$ cat config.mk
export PLATFORM = ihp-sg13g2
export DESIGN_NAME = tm_batch_inference
export DESIGN_NICKNAME = d
export VERILOG_FILES = /design/src/rtl/tm_inference_pkg.sv /design/src/rtl/tm_clause_eval.sv /design/src/rtl/tm_batch_inference.sv
export SDC_FILE = /design/constraint.sdc
export NUM_CORES = 1
export LEC_CHECK = 0
export BUFFER_PORTS_ARGS = -buffer_cell sg13g2_buf_2
export CAP_MARGIN = 20
export CORE_ASPECT_RATIO = 1.2
export CORE_MARGIN = 17
export CORE_UTILIZATION = 55
export CTS_CLUSTER_DIAMETER = 50
export CTS_CLUSTER_SIZE = 4
export DETAILED_ROUTE_END_ITERATION = 6
export PLACE_DENSITY = 0.79
export SLEW_MARGIN = 20
export SYNTH_ARGS = -nofsm -noshare
export SYNTH_HDL_FRONTEND = slang
export SYNTH_SLANG_ARGS = --single-unit
$ cat constraint.sdc
create_clock -name clock -period 4.2 [get_ports clock]
set_input_delay 0.84 -clock clock [delete_from_list [all_inputs] [get_ports clock]]
set_output_delay 0.84 -clock clock [all_outputs]
set_load 0.01 [all_outputs]
$ cat src/rtl/tm_inference_pkg.sv
// Shared types and width helpers for the Tsetlin-machine batch inference block.
// Width helpers are used by the top-level and its sub-modules so that
// every file agrees on class-index and class-sum widths.
package tm_inference_pkg;

  typedef enum logic [1:0] {
    ST_IDLE  = 2'd0,
    ST_ACCUM = 2'd1,
    ST_CMP   = 2'd2,
    ST_DONE  = 2'd3
  } tm_state_e;

  // Class index width; a single class still needs one bit.
  function automatic int class_idx_w(input int num_classes);
    return (num_classes > 1) ? $clog2(num_classes) : 1;
  endfunction

  // Signed class-sum width: magnitude up to CLAUSES_PER_CLASS/2, plus sign
  // and one bit of headroom so accumulation can never wrap.
  function automatic int sum_w(input int clauses_per_class);
    return $clog2(clauses_per_class) + 2;
  endfunction

endpackage

$ cat src/rtl/tm_clause_eval.sv
// One image's clause evaluation: AND of every included literal.
// Low half of the mask includes x, high half includes ~x.
// An empty mask evaluates to 0 rather than to a vacuous 1.
module tm_clause_eval
  import tm_inference_pkg::*;
#(
  parameter int NUM_LITERALS = 9
) (
  input  logic [2*NUM_LITERALS-1:0] clause_mask,
  input  logic [NUM_LITERALS-1:0]   literals,
  output logic                      clause_out
);

  logic [NUM_LITERALS-1:0] pos_ok;
  logic [NUM_LITERALS-1:0] neg_ok;

  // Each literal position passes if it is not included or its value matches.
  always_comb begin
    pos_ok     = ~clause_mask[NUM_LITERALS-1:0] | literals;
    neg_ok     = ~clause_mask[2*NUM_LITERALS-1:NUM_LITERALS] | ~literals;
    clause_out = (|clause_mask) & (&pos_ok) & (&neg_ok);
  end

endmodule

$ cat src/rtl/tm_batch_inference.sv
// Batch Tsetlin-machine inference: streams class-major clause masks,
// evaluates every clause on NUM_IMAGES images in parallel, accumulates
// signed per-class votes, clamps them to +/-THRESHOLD and keeps a running
// argmax per image (ties keep the lower class index).
// Optional feature macro: TM_CLASS_SUM_OUT_EN adds class_sum_out carrying
// every clamped class sum of the last run.
module tm_batch_inference
  import tm_inference_pkg::*;
#(
  parameter int NUM_IMAGES        = 8,
  parameter int NUM_CLASSES       = 4,
  parameter int CLAUSES_PER_CLASS = 16,
  parameter int NUM_LITERALS      = 9,
  parameter int THRESHOLD         = 8
) (
  input  logic                                 clock,
  input  logic                                 reset,
  input  logic                                 start,
  input  logic                                 abort,
  input  logic [NUM_IMAGES*NUM_LITERALS-1:0]   literals_in,
  input  logic                                 clause_valid,
  input  logic [2*NUM_LITERALS-1:0]            clause_mask,
  output logic                                 clause_ready,
  output logic                                 busy,
  output logic                                 result_valid,
`ifdef TM_CLASS_SUM_OUT_EN
  output logic [NUM_IMAGES*NUM_CLASSES*sum_w(CLAUSES_PER_CLASS)-1:0] class_sum_out,
`endif
  output logic [NUM_IMAGES*class_idx_w(NUM_CLASSES)-1:0] predicted_class
);

  localparam int CW = class_idx_w(NUM_CLASSES);
  localparam int SW = sum_w(CLAUSES_PER_CLASS);
  localparam int BW = $clog2(CLAUSES_PER_CLASS);
  localparam logic signed [SW-1:0] T_POS = SW'(THRESHOLD);
  localparam logic signed [SW-1:0] T_NEG = -T_POS;

  tm_state_e state_q, state_d;
  logic [CW-1:0] class_q, class_d;
  logic [BW-1:0] beat_q, beat_d;
  logic signed [SW-1:0] sum_q [NUM_IMAGES];
  logic signed [SW-1:0] sum_d [NUM_IMAGES];
  logic signed [SW-1:0] best_sum_q [NUM_IMAGES];
  logic signed [SW-1:0] best_sum_d [NUM_IMAGES];
  logic [CW-1:0] best_idx_q [NUM_IMAGES];
  logic [CW-1:0] best_idx_d [NUM_IMAGES];
  logic [NUM_IMAGES*CW-1:0] pred_q, pred_d;
  logic [NUM_IMAGES*CW-1:0] best_packed;
  logic signed [SW-1:0] clamped [NUM_IMAGES];
  logic [NUM_IMAGES-1:0] clause_fire;
`ifdef TM_CLASS_SUM_OUT_EN
  logic [NUM_IMAGES*NUM_CLASSES*SW-1:0] csum_q, csum_d;
`endif

  for (genvar g = 0; g < NUM_IMAGES; g++) begin : g_eval
    tm_clause_eval #(
      .NUM_LITERALS(NUM_LITERALS)
    ) u_eval (
      .clause_mask(clause_mask),
      .literals   (literals_in[g*NUM_LITERALS +: NUM_LITERALS]),
      .clause_out (clause_fire[g])
    );
  end

  // Clamp each running sum to the threshold window and pack the best indices.
  always_comb begin
    best_packed = '0;
    for (int i = 0; i < NUM_IMAGES; i++) begin
      clamped[i] = sum_q[i];
      if (sum_q[i] > T_POS) begin
        clamped[i] = T_POS;
      end else if (sum_q[i] < T_NEG) begin
        clamped[i] = T_NEG;
      end
      best_packed[i*CW +: CW] = best_idx_q[i];
    end
  end

  // Next-state and datapath updates; abort outranks any beat or compare.
  always_comb begin
    state_d    = state_q;
    class_d    = class_q;
    beat_d     = beat_q;
    sum_d      = sum_q;
    best_sum_d = best_sum_q;
    best_idx_d = best_idx_q;
    pred_d     = pred_q;
`ifdef TM_CLASS_SUM_OUT_EN
    csum_d     = csum_q;
`endif
    case (state_q)
      ST_IDLE: begin
        if (start) begin
          state_d = ST_ACCUM;
          class_d = '0;
          beat_d  = '0;
          for (int i = 0; i < NUM_IMAGES; i++) begin
            sum_d[i]      = '0;
            best_sum_d[i] = '0;
            best_idx_d[i] = '0;
          end
        end
      end
      ST_ACCUM: begin
        if (abort) begin
          state_d = ST_IDLE;
        end else if (clause_valid) begin
          for (int i = 0; i < NUM_IMAGES; i++) begin
            if (clause_fire[i]) begin
              sum_d[i] = beat_q[0] ? (sum_q[i] - SW'(1)) : (sum_q[i] + SW'(1));
            end
          end
          if (beat_q == BW'(CLAUSES_PER_CLASS - 1)) begin
            beat_d  = '0;
            state_d = ST_CMP;
          end else begin
            beat_d = beat_q + BW'(1);
          end
        end
      end
      ST_CMP: begin
        if (abort) begin
          state_d = ST_IDLE;
        end else begin
          for (int i = 0; i < NUM_IMAGES; i++) begin
            if ((class_q == '0) || (clamped[i] > best_sum_q[i])) begin
              best_sum_d[i] = clamped[i];
              best_idx_d[i] = class_q;
            end
            sum_d[i] = '0;
`ifdef TM_CLASS_SUM_OUT_EN
            csum_d[(i*NUM_CLASSES + int'(class_q))*SW +: SW] = clamped[i];
`endif
          end
          if (class_q == CW'(NUM_CLASSES - 1)) begin
            state_d = ST_DONE;
          end else begin
            class_d = class_q + CW'(1);
            state_d = ST_ACCUM;
          end
        end
      end
      ST_DONE: begin
        state_d = ST_IDLE;
        if (!abort) begin
          pred_d = best_packed;
        end
      end
      default: state_d = ST_IDLE;
    endcase
  end

  // State and datapath registers, cleared asynchronously by reset.
  always_ff @(posedge clock or negedge reset) begin
    if (!reset) begin
      state_q <= ST_IDLE;
      class_q <= '0;
      beat_q  <= '0;
      pred_q  <= '0;
      for (int i = 0; i < NUM_IMAGES; i++) begin
        sum_q[i]      <= '0;
        best_sum_q[i] <= '0;
        best_idx_q[i] <= '0;
      end
`ifdef TM_CLASS_SUM_OUT_EN
      csum_q  <= '0;
`endif
    end else begin
      state_q    <= state_d;
      class_q    <= class_d;
      beat_q     <= beat_d;
      pred_q     <= pred_d;
      sum_q      <= sum_d;
      best_sum_q <= best_sum_d;
      best_idx_q <= best_idx_d;
`ifdef TM_CLASS_SUM_OUT_EN
      csum_q     <= csum_d;
`endif
    end
  end

  // Status outputs; predictions show the fresh argmax during the DONE pulse.
  always_comb begin
    clause_ready    = (state_q == ST_ACCUM);
    busy            = (state_q != ST_IDLE);
    result_valid    = (state_q == ST_DONE) && !abort;
    predicted_class = result_valid ? best_packed : pred_q;
  end

`ifdef TM_CLASS_SUM_OUT_EN
  assign class_sum_out = csum_q;
`endif

endmodule

$ cat ihp-sg13g2_excerpts/config.mk
# Excerpt of ihp-sg13g2/config.mk
# The design's config.mk overrides what is set with ?=.
export DONT_USE_CELLS += \
sg13g2_lgcp_1 \
sg13g2_sighold \
sg13g2_slgcp_1 \
sg13g2_dfrbp_2
export IO_PLACER_V ?= Metal2
export IO_PLACER_H ?= Metal3
export MIN_ROUTING_LAYER    ?= Metal2
export MAX_ROUTING_LAYER    ?= Metal5
$ cat ihp-sg13g2_excerpts/tech.lef
# Excerpt of ihp-sg13g2/lef/sg13g2_tech.lef
LAYER Metal1
  TYPE ROUTING ;
  DIRECTION HORIZONTAL ;
  PITCH 0.42 ;
  WIDTH 0.16 ;
END Metal1
LAYER Metal2
  TYPE ROUTING ;
  DIRECTION VERTICAL ;
  PITCH 0.48 ;
  WIDTH 0.20 ;
END Metal2
LAYER Metal3
  TYPE ROUTING ;
  DIRECTION HORIZONTAL ;
  PITCH 0.42 ;
  WIDTH 0.20 ;
END Metal3
LAYER Metal4
  TYPE ROUTING ;
  DIRECTION VERTICAL ;
  PITCH 0.48 ;
  WIDTH 0.20 ;
END Metal4
LAYER Metal5
  TYPE ROUTING ;
  DIRECTION HORIZONTAL ;
  PITCH 0.42 ;
  WIDTH 0.20 ;
END Metal5
# Excerpt of ihp-sg13g2/lef/sg13g2_stdcell.lef
SITE CoreSite
  CLASS CORE ;
  SIZE 0.48 BY 3.78 ;
END CoreSite
$ cat ihp-sg13g2_excerpts/setRC.tcl
# Excerpt of ihp-sg13g2/setRC.tcl
# kohm/um and pF/um, for estimates until the routed wires are extracted.
set_layer_rc -layer Metal2 -resistance 2.53519E-03 -capacitance 1.69121E-04
set_layer_rc -layer Metal3 -resistance 1.54329E-03 -capacitance 1.82832E-04
set_layer_rc -layer Metal4 -resistance 6.31424E-04 -capacitance 1.66454E-04
set_layer_rc -layer Metal5 -resistance 6.84051E-04 -capacitance 8.57431E-05
set_wire_rc -signal -resistance 2.07259E-03 -capacitance 1.73072E-04
set_wire_rc -clock -resistance 2.48603E-03 -capacitance 1.44812E-04
$ cat ihp-sg13g2_excerpts/cells.lib
/* An excerpt, not the whole library; the values are those that the flow read. It holds, for a
   selection of cell families, the type with the most instances after synthesis (run 1). It also
   covers part of the worst setup path after layout (run 1). Delay tables are given for some arcs of
   that path. Of an arc's conditions, only those that set its delay on the path are kept. Other
   cells, attributes and tables are omitted. */
/* ihp-sg13g2/lib/sg13g2_stdcell_typ_1p20V_25C.lib */
library (sg13g2_stdcell_typ_1p20V_25C) {
  delay_model : table_lookup;
  capacitive_load_unit (1,pf);
  leakage_power_unit : "1pW";
  time_unit : "1ns";
  voltage_unit : "1V";
  nom_temperature : 25;
  nom_voltage : 1.2;
  operating_conditions (sg13g2_stdcell_typ_1p20V_25C) {
    process : 1;
    temperature : 25;
    voltage : 1.2;
  }
  lu_table_template (TIMING_DELAY_7x7ds1) {
    variable_1 : input_net_transition;
    variable_2 : total_output_net_capacitance;
  }
  cell (sg13g2_buf_2) {
    area : 9.072;
    pin (X) {
      direction : "output";
      function : "A";
      max_capacitance : 0.6;
      timing () {
        related_pin : "A";
        timing_sense : positive_unate;
        timing_type : combinational;
        cell_fall (TIMING_DELAY_7x7ds1) {
          index_1 ("0.0186, 0.0966, 0.174, 0.3294, 0.6408, 1.263, 2.5074");
          index_2 ("0.001, 0.0468, 0.078, 0.1296, 0.216, 0.36, 0.6");
          values ( \
            "0.0610477, 0.122568, 0.157706, 0.215185, 0.311077, 0.470558, 0.736255", \
            "0.0973287, 0.160149, 0.195372, 0.252816, 0.348678, 0.508213, 0.773823", \
            "0.121182, 0.185907, 0.221283, 0.278717, 0.374545, 0.533945, 0.799671", \
            "0.154834, 0.224317, 0.259635, 0.317004, 0.4127, 0.572011, 0.837483", \
            "0.200369, 0.278554, 0.314848, 0.371552, 0.466412, 0.625818, 0.890958", \
            "0.25536, 0.348347, 0.386094, 0.442896, 0.537948, 0.696205, 0.961124", \
            "0.323575, 0.436744, 0.478766, 0.539276, 0.635419, 0.794093, 1.05872" \
          );
        }
      }
    }
    pin (A) {
      direction : "input";
      capacitance : 0.00261926;
      rise_capacitance : 0.002663;
      fall_capacitance : 0.00257552;
    }
  }
  cell (sg13g2_dfrbpq_1) {
    area : 48.9888;
    cell_leakage_power : 510.516;
    pin (Q) {
      direction : "output";
      function : "IQ";
      max_capacitance : 0.3;
    }
    pin (CLK) {
      direction : "input";
      capacitance : 0.00276968;
      rise_capacitance : 0.00296935;
      fall_capacitance : 0.00253673;
    }
    pin (D) {
      direction : "input";
      capacitance : 0.00141962;
      rise_capacitance : 0.00140953;
      fall_capacitance : 0.00142972;
    }
    pin (RESET_B) {
      direction : "input";
      capacitance : 0.00508666;
      rise_capacitance : 0.00509659;
      fall_capacitance : 0.00507838;
    }
    ff (IQ,IQN) {
      clear : "RESET_B'";
      clocked_on : "CLK";
      next_state : "D";
    }
  }
  cell (sg13g2_mux2_1) {
    area : 18.144;
    cell_leakage_power : 246.339;
    pin (X) {
      direction : "output";
      function : "(!S*A0)+(S*A1)";
      max_capacitance : 0.3;
      timing () {
        related_pin : "S";
        timing_sense : negative_unate;
        timing_type : combinational;
        when : "(A0 * !A1)";
        cell_rise (TIMING_DELAY_7x7ds1) {
          index_1 ("0.0186, 0.0966, 0.174, 0.3294, 0.6408, 1.263, 2.5074");
          index_2 ("0.001, 0.0234, 0.039, 0.0648, 0.108, 0.18, 0.3");
          values ( \
            "0.115562, 0.184804, 0.228487, 0.300162, 0.420002, 0.619189, 0.950864", \
            "0.148863, 0.218209, 0.261906, 0.333675, 0.453421, 0.652689, 0.984593", \
            "0.169573, 0.238893, 0.282511, 0.354227, 0.473924, 0.673092, 1.00505", \
            "0.198968, 0.268352, 0.312032, 0.383808, 0.503451, 0.702602, 1.03451", \
            "0.239616, 0.309238, 0.352924, 0.424786, 0.544443, 0.743686, 1.07545", \
            "0.291374, 0.361519, 0.405289, 0.477068, 0.596893, 0.796155, 1.12786", \
            "0.354329, 0.426147, 0.46997, 0.541779, 0.661602, 0.861093, 1.19323" \
          );
        }
      }
    }
    pin (A0) {
      direction : "input";
      capacitance : 0.00278055;
      rise_capacitance : 0.00282301;
      fall_capacitance : 0.00273808;
    }
    pin (A1) {
      direction : "input";
      capacitance : 0.00288461;
      rise_capacitance : 0.0029269;
      fall_capacitance : 0.00284232;
    }
    pin (S) {
      direction : "input";
      capacitance : 0.00505031;
      rise_capacitance : 0.00509659;
      fall_capacitance : 0.00500403;
    }
  }
  cell (sg13g2_nand2_1) {
    area : 7.2576;
    cell_leakage_power : 81.2456;
    pin (Y) {
      direction : "output";
      function : "!(A*B)";
      max_capacitance : 0.3;
    }
    pin (A) {
      direction : "input";
      capacitance : 0.00288593;
      rise_capacitance : 0.00292764;
      fall_capacitance : 0.00284422;
    }
    pin (B) {
      direction : "input";
      capacitance : 0.00297812;
      rise_capacitance : 0.00309603;
      fall_capacitance : 0.0028602;
    }
  }
  cell (sg13g2_nand3b_1) {
    area : 12.7008;
    pin (Y) {
      direction : "output";
      function : "!(!A_N*B*C)";
      max_capacitance : 0.3;
      timing () {
        related_pin : "A_N";
        timing_sense : positive_unate;
        timing_type : combinational;
        cell_fall (TIMING_DELAY_7x7ds1) {
          index_1 ("0.0186, 0.0966, 0.174, 0.3294, 0.6408, 1.263, 2.5074");
          index_2 ("0.001, 0.0234, 0.039, 0.0648, 0.108, 0.18, 0.3");
          values ( \
            "0.0761481, 0.214057, 0.307378, 0.461502, 0.71923, 1.14883, 1.86472", \
            "0.107709, 0.245637, 0.339225, 0.493611, 0.751407, 1.18122, 1.89755", \
            "0.127132, 0.265134, 0.35891, 0.513288, 0.772956, 1.2013, 1.91731", \
            "0.155041, 0.292877, 0.386609, 0.541097, 0.799201, 1.22905, 1.94541", \
            "0.192686, 0.330485, 0.424028, 0.578499, 0.836764, 1.26663, 1.98261", \
            "0.239366, 0.381156, 0.473999, 0.627672, 0.88559, 1.31557, 2.03175", \
            "0.293573, 0.447047, 0.540555, 0.693723, 0.950757, 1.38022, 2.09688" \
          );
        }
      }
    }
    pin (A_N) {
      direction : "input";
      capacitance : 0.00222256;
      rise_capacitance : 0.00225252;
      fall_capacitance : 0.00219259;
    }
    pin (B) {
      direction : "input";
      capacitance : 0.00297309;
      rise_capacitance : 0.00307879;
      fall_capacitance : 0.00286738;
    }
    pin (C) {
      direction : "input";
      capacitance : 0.00298984;
      rise_capacitance : 0.00311115;
      fall_capacitance : 0.00286853;
    }
  }
  cell (sg13g2_nor2_1) {
    area : 7.2576;
    cell_leakage_power : 82.9235;
    pin (Y) {
      direction : "output";
      function : "!(A+B)";
      max_capacitance : 0.3;
    }
    pin (A) {
      direction : "input";
      capacitance : 0.00304068;
      rise_capacitance : 0.00301218;
      fall_capacitance : 0.00306918;
    }
    pin (B) {
      direction : "input";
      capacitance : 0.00291906;
      rise_capacitance : 0.00299277;
      fall_capacitance : 0.00284534;
    }
  }
  cell (sg13g2_o21ai_1) {
    area : 9.072;
    cell_leakage_power : 126.64;
    pin (Y) {
      direction : "output";
      function : "!((A1+A2)*B1)";
      max_capacitance : 0.3;
    }
    pin (A1) {
      direction : "input";
      capacitance : 0.00337155;
      rise_capacitance : 0.00346418;
      fall_capacitance : 0.00327892;
    }
    pin (A2) {
      direction : "input";
      capacitance : 0.0033406;
      rise_capacitance : 0.00352754;
      fall_capacitance : 0.00315366;
    }
    pin (B1) {
      direction : "input";
      capacitance : 0.00320963;
      rise_capacitance : 0.00329962;
      fall_capacitance : 0.00311964;
    }
  }
}
The excerpt's cells in the synthesized netlist (run 1)
{"cell_type": "o21ai_1", "n": 140, "area_um2": 1270.1}
{"cell_type": "dfrbpq_1", "n": 128, "area_um2": 6270.6}
{"cell_type": "nand2_1", "n": 86, "area_um2": 624.2}
{"cell_type": "mux2_1", "n": 85, "area_um2": 1542.2}
{"cell_type": "nor2_1", "n": 80, "area_um2": 580.6}
{"cell_type": "buf_2", "n": 33, "area_um2": 299.4}
{"cell_type": "nand3b_1", "n": 5, "area_um2": 63.5}
{"cell_type": "other types (27)", "n": 477, "area_um2": 4758.7}
{"cell_type": "all cells", "n": 1034, "area_um2": 15409.2}

Worst setup path after layout (run 1), arc by arc
Loads are pin plus wire capacitance. Wire resistance can move a delay away from a plain table lookup.
{"block": "layout_path_start", "path_kind": "input to output", "port_arrival_ns": 0.8400}
{"cell_type": "buf_2", "pins": "A -> X", "edges": "fall -> fall", "input_wire_delay_ns": 0.0000, "in_slew_ns": 0.0001, "output_load_pF": 0.0243, "cell_delay_ns": 0.0832}
{"cell_type": "nand3b_1", "pins": "A_N -> Y", "edges": "fall -> fall", "input_wire_delay_ns": 0.0004, "in_slew_ns": 0.0485, "output_load_pF": 0.0181, "cell_delay_ns": 0.1936}
{"cell_type": "buf_1", "pins": "A -> X", "edges": "fall -> fall", "input_wire_delay_ns": 0.0001, "in_slew_ns": 0.1745, "output_load_pF": 0.0254, "cell_delay_ns": 0.1679}
{"cell_type": "buf_1", "pins": "A -> X", "edges": "fall -> fall", "input_wire_delay_ns": 0.0004, "in_slew_ns": 0.0862, "output_load_pF": 0.0542, "cell_delay_ns": 0.2060}
{"cell_type": "mux2_1", "pins": "S -> X", "edges": "fall -> rise", "input_wire_delay_ns": 0.0008, "in_slew_ns": 0.1719, "output_load_pF": 0.0109, "cell_delay_ns": 0.1997}
{"cell_type": "buf_2", "pins": "A -> X", "edges": "rise -> rise", "input_wire_delay_ns": 0.0002, "in_slew_ns": 0.0597, "output_load_pF": 0.0120, "cell_delay_ns": 0.0927}
{"block": "layout_capture", "arrival_ns": 1.7850, "t_required_ns": 3.3600, "path_slack_ns": 1.5750}

==> summary.txt, run 1 <==
Die
  • IO Count: 114
  • Core ar.: 27600 um^2
  • Die height: 217 um
  • Die width: 187 um
  • Cell Rows: 48
  • Initial Util: 0.558
  • Tapcells: 0
  • Die area: 40600 um^2

Finish
  • Antenna Cells: 0
  • Multi-input logic area: 7740 um^2
  • Share of cells above drive strength 1: 0.150
  • Fill count: 1421
  • Fin nets: 1273
  • Final Instance Area: 17500 um^2
  • Register area: 6270 um^2
  • Area grow syn2layout: 13.4%

Worst setup path
  • Crit path launch type: primary input
  • WS Path Type: in2out
  • Critical Path RT: 3360 ps
  • CP max FO: 8
  • Setup crit end kind: output port
  • Slowest CP cell: buf_1
  • CP arrival: 1790 ps
  • Cell chain of the critical path: buf_2 > nand3b_1 > buf_1 > buf_1 > mux2_1 > buf_2
  • CP max stage delay: 210 ps

GRT
  • Initial antenna violation count: 0
  • First-pass GRT wire length: 48900 um
  • Total track usage: 0.101
  • Vias in the first global route: 7553
  • Total gr overflow: 0
  • Largest net degree at the start of global routing: 17

Clock tree
  • Post-CTS sizing: 0
  • Reg clk slew, reported paths: 20 ps
  • Root Driver: buf_8
  • CTS tree: done
  • TritonCTS buffer count: 49
  • H-tree depth: 5
  • # hold bufs at CTS: 0
  • # clock sinks: 128
  • Clk Latency, worst-skew pair: 370 ps
  • Post-CTS Setup Bufs: 0
  • Max clock buf depth: 3

Place
  • Post-DP Area: 16000 um^2
  • Number of port buffers: 113
  • DP HPWL: 23500 um
  • GP Congestion: 0.604

Route
  • Antenna Nets Post-Route: 0
  • First-pass detailed-route iteration total: 5
  • Drt initial violations: 413
  • Average wire per standard cell: 26.1 um
  • WL final: 30700 um
  • Vias: 7611
  • Post-route DRC violation count: 0
  • Routed vias/inst: 6.47

Timing
  • Final Hold Violating Endpoints: 0
  • Period minus WS final: 2630 ps
  • Max_slew headroom: 0.805
  • Fin crit share: 0.625
  • Max-fanout violation count: 1
  • Fmax: 381 MHz
  • Pins Over Slew Limit: 0
  • Clock skew: 7.39 ps
  • RSZ-0062 raised after global routing: no
  • Worst hold slack: 281 ps
  • Setup violations, final: 0
  • Setup TNS: 0 ps
  • Worst slew pin tran: 489 ps

Yosys
  • Distinct cells, synth: 34
  • Cell area after synthesis: 15400 um^2
  • Syn Inst Count: 1034
  • Register area share after synthesis: 0.407
  • Syn_nets: 1129
  • Yosys warns: 1
  • Synthesis-stage register bit count: 128
  • Avg Cell Area, Syn: 14.9 um^2

Power
  • Final Power: 3590 uW
  • Power Density: 205 nW/um^2
  • Maximum VDD drop: 5.73 mV
  • Leak: 0.745 uW

Flow run
  • Max_cap viols: 0

Run status
  • Outcome: complete, but fails checks
  • Violated checks: max-fanout violations

Min path
  • Worst min-delay path class: reg2reg
## state kept, by name, indices dropped and copies added, names as in the netlist
| signal | count |
|---|---|
| state_q | 2 |
| best_idx_q | 16 |
| class_q | 2 |
| best_sum_q | 40 |
| beat_q | 4 |
| pred_q | 16 |
| sum_q | 48 |
## synth_stat cells (all sizes together)
cell    number  area share
xnor2       14       0.013
mux2        85        0.10
a22oi       12      0.0084
nor2        82       0.039
or2          8      0.0047
xor2        12       0.011
a21oi       55       0.035
nor3        33       0.021
o21ai      140       0.082
and2        16      0.0094
nor4        26       0.018
buf         97       0.067
and3         8      0.0066
a221oi       8      0.0075
nand3       50       0.029
and4         5      0.0047
nand2b      37       0.022
nand2       87       0.041
a21o        30       0.025
or3          4      0.0033
nand4        4      0.0028
inv         67       0.024
nand3b       5      0.0041
or4          2      0.0019
nor2b       19       0.011
dfrbpq     128        0.41
## cells in the final DEF, fill, tap and decap left out, types with 2 or more instances in the layout
| cell | netlist | final |
|---|---|---|
| buf_16 | 0 | 16 |
| a21oi_1 | 49 | 49 |
| nor2b_1 | 19 | 19 |
| nor2_1 | 80 | 80 |
| o21ai_1 | 140 | 140 |
| and4_1 | 5 | 5 |
| nand3_1 | 50 | 50 |
| a21o_1 | 30 | 30 |
| buf_1 | 31 | 77 |
| a21oi_2 | 6 | 6 |
| xor2_1 | 12 | 12 |
| a22oi_1 | 12 | 12 |
| dfrbpq_1 | 128 | 128 |
| nor3_1 | 29 | 29 |
| buf_8 | 3 | 33 |
| nor3_2 | 4 | 4 |
| buf_2 | 33 | 113 |
| mux2_1 | 85 | 85 |
| or2_1 | 8 | 8 |
| nor2_2 | 2 | 2 |
| and2_1 | 16 | 16 |
| xnor2_1 | 14 | 14 |
| or4_1 | 2 | 2 |
| nand4_1 | 4 | 4 |
| or3_1 | 4 | 4 |
| inv_1 | 67 | 67 |
| nor4_1 | 26 | 26 |
| nand2b_1 | 36 | 36 |
| nand3b_1 | 5 | 5 |
| and3_1 | 8 | 8 |
| nand2_1 | 86 | 86 |
| a221oi_1 | 8 | 8 |
## cell families (layout without fill, tap and decap cells)
family          count (synthesis)  count (layout)  synth area share
xor+xnor                       26              26            0.0245
buf+inv                       164             306            0.0905
compound gates                245             245             0.158
mux                            85              85             0.100
flops                         128             128             0.407
simple gates                  386             386             0.220
## critical path, delay by kind of cell
kind | cells | cell delay (ps)
muxes | 1 | 200
buffers and inverters | 4 | 550
and+or+nand+nor | 1 | 190
## power by group
group	total [uW]	switching, uW	internal [uW]
combinational	323	187	136
sequential	1690	16.9	1680
clock	1570	442	1130
## per-layer routing
layer   wire length [um]  up-vias  part of all wire  global-route usage
Metal1                 -     3925                 -                   -
Metal2             15800     3494              0.52               0.252
Metal3             13600      190              0.44               0.160
Metal4              1250        2             0.041            0.000214
Metal5                24        -           0.00078                   0
## final cells by class
type / instances / area share
inverter: 67 / 0.0209
sequential: 128 / 0.359
multi-input combinational: 742 / 0.443
timing repair buffer: 190 / 0.0907
clock buffer: 49 / 0.0861
## final timing paths
kind / start / to / slack, ps / cells after the start
max in group asynchronous: reset / sum_q[5] / 2700 / 4
min in group asynchronous: reset / sum_q[7] / 690 / 1
worst min register to register: best_sum_q[31] / best_sum_q[31] / 280 / 2
worst max-delay path: abort / predicted_class[10] / 1570 / 6
worst max register to register: state_q[0] / sum_q[9] / 2300 / 9
worst min-delay path: best_sum_q[31] / best_sum_q[31] / 280 / 2
## metrics by stage
step | setup slack, ps | util | cells
after floorplan | 1930 | - | 1034
after detailed placement | 1560 | 0.578 | 1127
after global routing | 1430 | 0.633 | 1176
after global placement | 1630 | 0.578 | 1127
after CTS | 1540 | 0.633 | 1176
final | 1570 | 0.633 | 1176
Note: power is estimated with default switching activity, not from simulation.
==> run 2: changes to the inputs <==
CORE_UTILIZATION = 53   (was 55)
PLACE_DENSITY = 0.8   (was 0.79)
clock period = 2.3 ns   (was 4.2 ns; I/O delays follow)
==> summary.txt, run 2 (synthesized netlist as in run 1, its figures left out) <==
Route
  • Average wire per standard cell: 25.5 um (-2.1%)
  • WL final: 30400 um (-1.0%)
  • Antenna Nets Post-Route: 0 (unchanged)
  • Drt initial violations: 653 (+58%)
  • Routed vias/inst: 6.46 (-0.14%)
  • Post-route DRC violation count: 0 (unchanged)
  • Vias: 7684 (+0.96%)
  • First-pass detailed-route iteration total: 4 (-1)

Place
  • Number of port buffers: 113 (unchanged)
  • DP HPWL: 23500 um (+0.10%)
  • Post-DP Area: 16100 um^2 (+0.61%)
  • GP Congestion: 0.625 (+3.5%)

Clock tree
  • Reg clk slew, reported paths: 20 ps (about the same)
  • Root Driver: buf_8
  • Clk Latency, worst-skew pair: 370 ps (about the same)
  • Max clock buf depth: 3 (unchanged)
  • # clock sinks: 128 (unchanged)
  • TritonCTS buffer count: 49 (unchanged)
  • CTS tree: done
  • H-tree depth: 5 (unchanged)
  • Post-CTS Setup Bufs: 0 (unchanged)
  • Post-CTS sizing: 0 (unchanged)
  • # hold bufs at CTS: 0 (unchanged)

GRT
  • Largest net degree at the start of global routing: 17 (unchanged)
  • Vias in the first global route: 7483 (-0.93%)
  • Total track usage: 0.0974 (-0.00362)
  • Initial antenna violation count: 0 (unchanged)
  • Total gr overflow: 0 (unchanged)
  • First-pass GRT wire length: 48100 um (-1.5%)

Finish
  • Area grow syn2layout: 14.0%
  • Biggest register: sum_q
  • Antenna Cells: 0 (unchanged)
  • Multi-input logic area: 7740 um^2 (unchanged)
  • Final Instance Area: 17600 um^2 (+0.56%)
  • Most frequent cells in the layout: 140 x o21ai_1, 128 x dfrbpq_1, 115 x buf_2, 88 x buf_1, 86 x nand2_1
  • Fin nets: 1286 (+1.0%)
  • Commonest non-fill, non-tap cell in the layout: o21ai_1
  • Share of cells above drive strength 1: 0.150 (about the same)
  • Finished Core Util: 0.624 (-0.00827)
  • Largest regs: sum_q: 48 flops, best_sum_q: 40 flops
  • Register area: 6270 um^2 (unchanged)
  • Fill count: 1424 (+0.21%)
  • Largest register FFs: 48 (unchanged)

Power
  • Switching share of power: 0.180 (+0.000346)
  • Internal power: 5370 uW (+83%)
  • Sw power: 1180 uW (+83%)
  • Power Density: 373 nW/um^2 (+82%)
  • Maximum VDD drop: 7.25 mV (+26%)
  • Combinational Power Share: 0.091 (about the same)
  • Share of power burned in registers: 0.471 (-0.002)
  • Leak: 0.773 uW (+3.8%)
  • Final Power: 6560 uW (+83%)
  • Clk network pwr share: 0.438 (about the same)

Timing
  • Setup TNS: 0 ps (unchanged)
  • Fmax: 497 MHz
  • Fin crit share: 0.875
  • Worst slew pin tran: 334 ps (-155 ps)
  • Period minus WS final: 2010 ps
  • Setup violations, final: 0 (unchanged)
  • Clock skew: 7.07 ps (-0.319 ps)
  • Max-fanout violation count: 1 (unchanged)
  • RSZ-0062 raised after global routing: no
  • Pins Over Slew Limit: 0 (unchanged)
  • Max_slew headroom: 0.867 (+0.0618)
  • Final Hold Violating Endpoints: 0 (unchanged)

Worst setup path
  • Setup crit end kind: output port
  • CP max stage delay: 210 ps (about the same)
  • Crit path launch type: flop
  • CP max FO: 7 (-1)
  • Slowest CP cell: dfrbpq_1
  • Cell chain of the critical path: buf_1 > nand3b_1 > buf_1 > buf_1 > mux2_1 > buf_2
  • Critical Path RT: 1840 ps (-1520 ps)
  • CP arrival: 1550 ps (-240 ps)
  • Most used cell, CP: buf_1
  • WS Path Type: reg2out

Die
  • Tapcells: 0 (unchanged)
  • IO Count: 114 (unchanged)
  • Initial Util: 0.548 (-0.0104)
  • Cell Rows: 48 (unchanged)
  • Core ar.: 28100 um^2 (+1.9%)
  • Die width: 190 um (+1.5%)
  • Die area: 41900 um^2 (+3.1%)
  • Die height: 221 um (+1.6%)

Run status
  • Violated checks: max-fanout violations
  • Outcome: complete, but fails checks

Min path
  • Worst min-delay path class: in2reg

Flow run
  • Max_cap viols: 0 (unchanged)
==> run 2: power groups by stage <==
stage                     Clock (uW)  Sequential, uW  Combinational [uW]
after floorplan                    0            3100                 421
after CTS                       2890            3090                 590
after global routing            3000            3090                 654
after detailed placement           0            3110                 586
after global placement             0            3110                 577
final                           2870            3090                 596
==> run 2: cell type report <==
class | instances | area share
repair buffers | 203 | 0.0958
multi-input cells | 742 | 0.441
flip-flops and latches | 128 | 0.357
clock buffers | 49 | 0.0856
inverters | 67 | 0.0208
==> run 2: final timing paths <==
check | endpoint | start | cells after the start | slack [ps]
max reg2reg | best_idx_q[0] | state_q[1] | 8 | 580
min reg2reg | best_sum_q[24] | best_sum_q[24] | 2 | 280
min in group asynchronous | best_sum_q[33] | reset | 2 | 490
max | predicted_class[14] | state_q[1] | 6 | 290
min | state_q[1] | abort | 2 | 260
max in group asynchronous | best_sum_q[7] | reset | 4 | 1270
==> run 2: worst max-delay path: cells and delay by family (launching register included) <==
family | cells | cell delay (ps)
muxes | 1 | 190
buffers and inverters | 4 | 650
DFF | 1 | 210
and+or+nand+nor | 1 | 140
==> run 2: per-layer routing <==
| metal | vias up | global-route usage | wire [um] |
|---|---|---|---|
| Metal1 | 3958 | - | - |
| Metal2 | 3487 | 0.246 | 15400 |
| Metal3 | 234 | 0.150 | 13400 |
| Metal4 | 5 | 0.00504 | 1570 |
| Metal5 | - | 0 | 48 |
==> run 2: metrics by stage <==
stage,worst slack [ps],hold slack [ps],std cells
6_report,287,261,1189
5_1_grt,155,246,1189
4_1_cts,280,240,1189
3_5_place_dp,398,281,1140
3_3_place_gp,428,273,1140
2_1_floorplan,757,260,1034
==> run 3: changes to the inputs <==
ABC_AREA = 1   (was unset)
CORE_UTILIZATION = 54   (was 53)
PLACE_DENSITY = 0.81   (was 0.8)
==> summary.txt, run 3 <==
Run status
  • Outcome: complete, but fails checks
  • Violated checks: max-fanout violations

Timing
  • Final Hold Violating Endpoints: 0 (unchanged)
  • Pins Over Slew Limit: 0 (unchanged)
  • Setup TNS: 0 ps (unchanged)
  • Clock skew: 5.37 ps (-1.70 ps)
  • Period minus WS final: 1950 ps (-62.1 ps)
  • Fmax: 513 MHz (+3.2%)
  • RSZ-0062 raised after global routing: no
  • Fin crit share: 0.848 (-0.0270)
  • Max_slew headroom: 0.886 (+0.0188)
  • Worst slew pin tran: 287 ps (-47.2 ps)
  • Max-fanout violation count: 1 (unchanged)
  • Setup violations, final: 0 (unchanged)

Worst setup path
  • Critical Path RT: 1840 ps (about the same)
  • Cell chain of the critical path: inv_2 > nor3_1 > buf_1 > buf_1 > mux2_1 > buf_2
  • Register-to-Register Path Depth: 10 (+2)
  • Reg2reg end: sum_q[35]
  • WS Path Type: reg2out
  • Crit. Startpoint: state_q[1]
  • Crit path launch type: flop
  • CP max stage delay: 220 ps (about the same)
  • FF-to-FF Start: beat_q[0]
  • CP max FO: 6 (-1)
  • Most used cell, CP: buf_1
  • Slowest CP cell: dfrbpq_1
  • Setup crit end kind: output port
  • FF-to-FF setup slack: 600 ps (+20 ps)
  • End point of the critical path: predicted_class[2]
  • CP arrival: 1490 ps (-60 ps)

Power
  • Maximum VDD drop: 11.7 mV (+61%)
  • Leak: 0.774 uW (about the same)
  • Share of power burned in registers: 0.416 (-0.055)
  • Switching share of power: 0.282 (+0.102)
  • Power Density: 486 nW/um^2 (+30%)
  • Internal power: 6370 uW (+19%)
  • Sw power: 2500 uW (+110%)
  • Combinational Power Share: 0.262 (+0.171)
  • Clk network pwr share: 0.322 (-0.116)

Yosys
  • Syn_nets: 1332 (+18%)
  • Syn Inst Count: 1237 (+20%)
  • Top_reg_cell synth: dfrbpq_1
  • Distinct cells, synth: 32 (-5.9%)
  • Yosys warns: 1 (unchanged)
  • Yosys top cell by area: dfrbpq_1
  • Commonest cells post-synth: 325 x nand2_1, 128 x dfrbpq_1, 114 x inv_1
  • Most frequent cell after synthesis: nand2_1
  • Cell area after synthesis: 15900 um^2 (+3.4%)
  • Avg Cell Area, Syn: 12.9 um^2 (-14%)
  • Register area share after synthesis: 0.394 (-0.0134)
  • Synthesis-stage register bit count: 128 (unchanged)
  • Post-synth top area share: 0.394 (-0.0134)
  • Area contributors post-synth: dfrbpq_1 39%, nand2_1 15%, o21ai_1 5.4%, nand3_1 5.1%, nor2_1 4.8%

Place
  • DP HPWL: 25300 um (+7.7%)
  • GP Congestion: 0.608 (-2.6%)
  • Cells after DPL: 1357 (+19%)
  • Post-DP Area: 16800 um^2 (+4.4%)
  • Number of port buffers: 113 (unchanged)

Flow run
  • Max_cap viols: 0 (unchanged)

Die
  • Die area: 42400 um^2 (+1.3%)
  • Cell Rows: 49 (+2.1%)
  • IO Count: 114 (unchanged)
  • Die height: 222 um (+0.63%)
  • Tapcells: 0 (unchanged)
  • Initial Util: 0.550 (+0.00204)
  • Core ar.: 29000 um^2 (+3.0%)
  • Die width: 191 um (+0.61%)

Finish
  • Most frequent cells in the layout: 325 x nand2_1, 128 x dfrbpq_1, 116 x buf_2, 114 x inv_1, 106 x nor2_1
  • Fill count: 1544 (+8.4%)
  • Area grow syn2layout: 14.7%
  • Share of cells above drive strength 1: 0.157 (+0.00748)
  • Largest regs: sum_q: 48 flops, best_sum_q: 40 flops
  • Fin nets: 1503 (+17%)
  • Largest register FFs: 48 (unchanged)
  • Biggest register: sum_q
  • Antenna Cells: 0 (unchanged)
  • Final Instance Area: 18300 um^2 (+4.0%)
  • Non-filler instance count after layout: 1406 (+18%)
  • Commonest non-fill, non-tap cell in the layout: nand2_1

GRT
  • Largest net degree at the start of global routing: 17 (unchanged)
  • Total gr overflow: 0 (unchanged)
  • Initial antenna violation count: 0 (unchanged)
  • Total track usage: 0.106 (+0.00838)
  • First-pass GRT wire length: 53100 um (+10%)
  • Vias in the first global route: 8492 (+13%)

Clock tree
  • Post-CTS Setup Bufs: 0 (unchanged)
  • Clk Latency, worst-skew pair: 360 ps (about the same)
  • Max clock buf depth: 3 (unchanged)
  • Root Driver: buf_8
  • H-tree depth: 5 (unchanged)
  • CTS tree: done
  • # hold bufs at CTS: 0 (unchanged)
  • Post-CTS sizing: 0 (unchanged)
  • TritonCTS buffer count: 49 (unchanged)
  • # clock sinks: 128 (unchanged)
  • Reg clk slew, reported paths: 20 ps (about the same)

Route
  • Antenna Nets Post-Route: 0 (unchanged)
  • Post-route DRC violation count: 0 (unchanged)
  • First-pass detailed-route iteration total: 5 (+1)
  • Routed vias/inst: 6.10 (-5.6%)
  • WL final: 33100 um (+9.0%)
  • Average wire per standard cell: 23.5 um (-7.8%)
  • Drt initial violations: 599 (-8.3%)
  • Vias: 8581 (+12%)

Min path
  • Worst min-delay path class: reg2reg
  • Hold Crit Depth: 2 (unchanged)
run 3: cell count changes in the layout (fill, tap and decap cells not counted), sizes merged, moves of 8 or more:
cell,delta
nand2,+261
mux2,-69
xnor2,+8
inv,+59
and2,-14
and3,-8
a21o,-23
nand3,+39
buf,-25
nor2,+38
xor2,+9
nand4,+10
nor4,-14
o21ai,-45
run 3: final cells by class:
class / instances / area [um^2] / area share
Inverter: 126 / 719 / 0.0393
Timing Repair Buffer: 178 / 1510 / 0.0826
Sequential cell: 128 / 6270 / 0.343
Multi-Input combinational cell: 925 / 8270 / 0.453
Clock buffer: 49 / 1500 / 0.0823
run 3: worst max-delay path, delay by kind of cell, from the launching register on:
| family | cells | cell delay, ps |
|---|---|---|
| multiplexers | 1 | 210 |
| AND/OR/NAND/NOR | 1 | 120 |
| flip-flops | 1 | 220 |
| buffers and inverters | 4 | 570 |
run 3: power groups by stage:
stage	clock network, uW	logic, uW	registers (uW)
floorplan	0	1830	3610
global placement	0	2230	3700
detailed placement	0	2290	3710
CTS	2880	2310	3690
global route	2990	2600	3720
finish	2860	2320	3690
run 3: how the worst min path moves through the flow:
stage | from | endpoint
2_1_floorplan | best_sum_q[30] | best_sum_q[30]
3_3_place_gp | best_sum_q[8] | best_sum_q[8]
3_5_place_dp | best_sum_q[0] | best_sum_q[0]
4_1_cts | best_sum_q[0] | best_sum_q[0]
5_1_grt | best_sum_q[8] | best_sum_q[8]
6_report | best_sum_q[12] | best_sum_q[12]
run 3: cell families (layout without fill, tap and decap cells):
group,count (synthesis),count (layout),share of synthesized area
AND/OR/NAND/NOR,683,683,0.350
buffers and inverters,184,353,0.0876
AO/OA/AOI/OAI,183,183,0.111
flip-flops,128,128,0.394
XOR/XNOR,43,43,0.0392
multiplexers,16,16,0.0182
run 3: metrics by stage:
step	hold WS [ps]	util	worst slack, ps	power (uW)
2_1_floorplan	264	-	625	5440
3_3_place_gp	276	0.579	487	5940
3_5_place_dp	280	0.579	446	6000
4_1_cts	286	0.630	317	8890
5_1_grt	298	0.630	216	9320
6_report	284	0.630	350	8880
run 3: layer usage:
layer / vias to the layer above / wire length [um] / global-route usage
Metal1: 4460 / - / -
Metal2: 3790 / 16300 / 0.262
Metal3: 321 / 14500 / 0.166
Metal4: 10 / 2140 / 0.00634
Metal5: - / 129 / 0
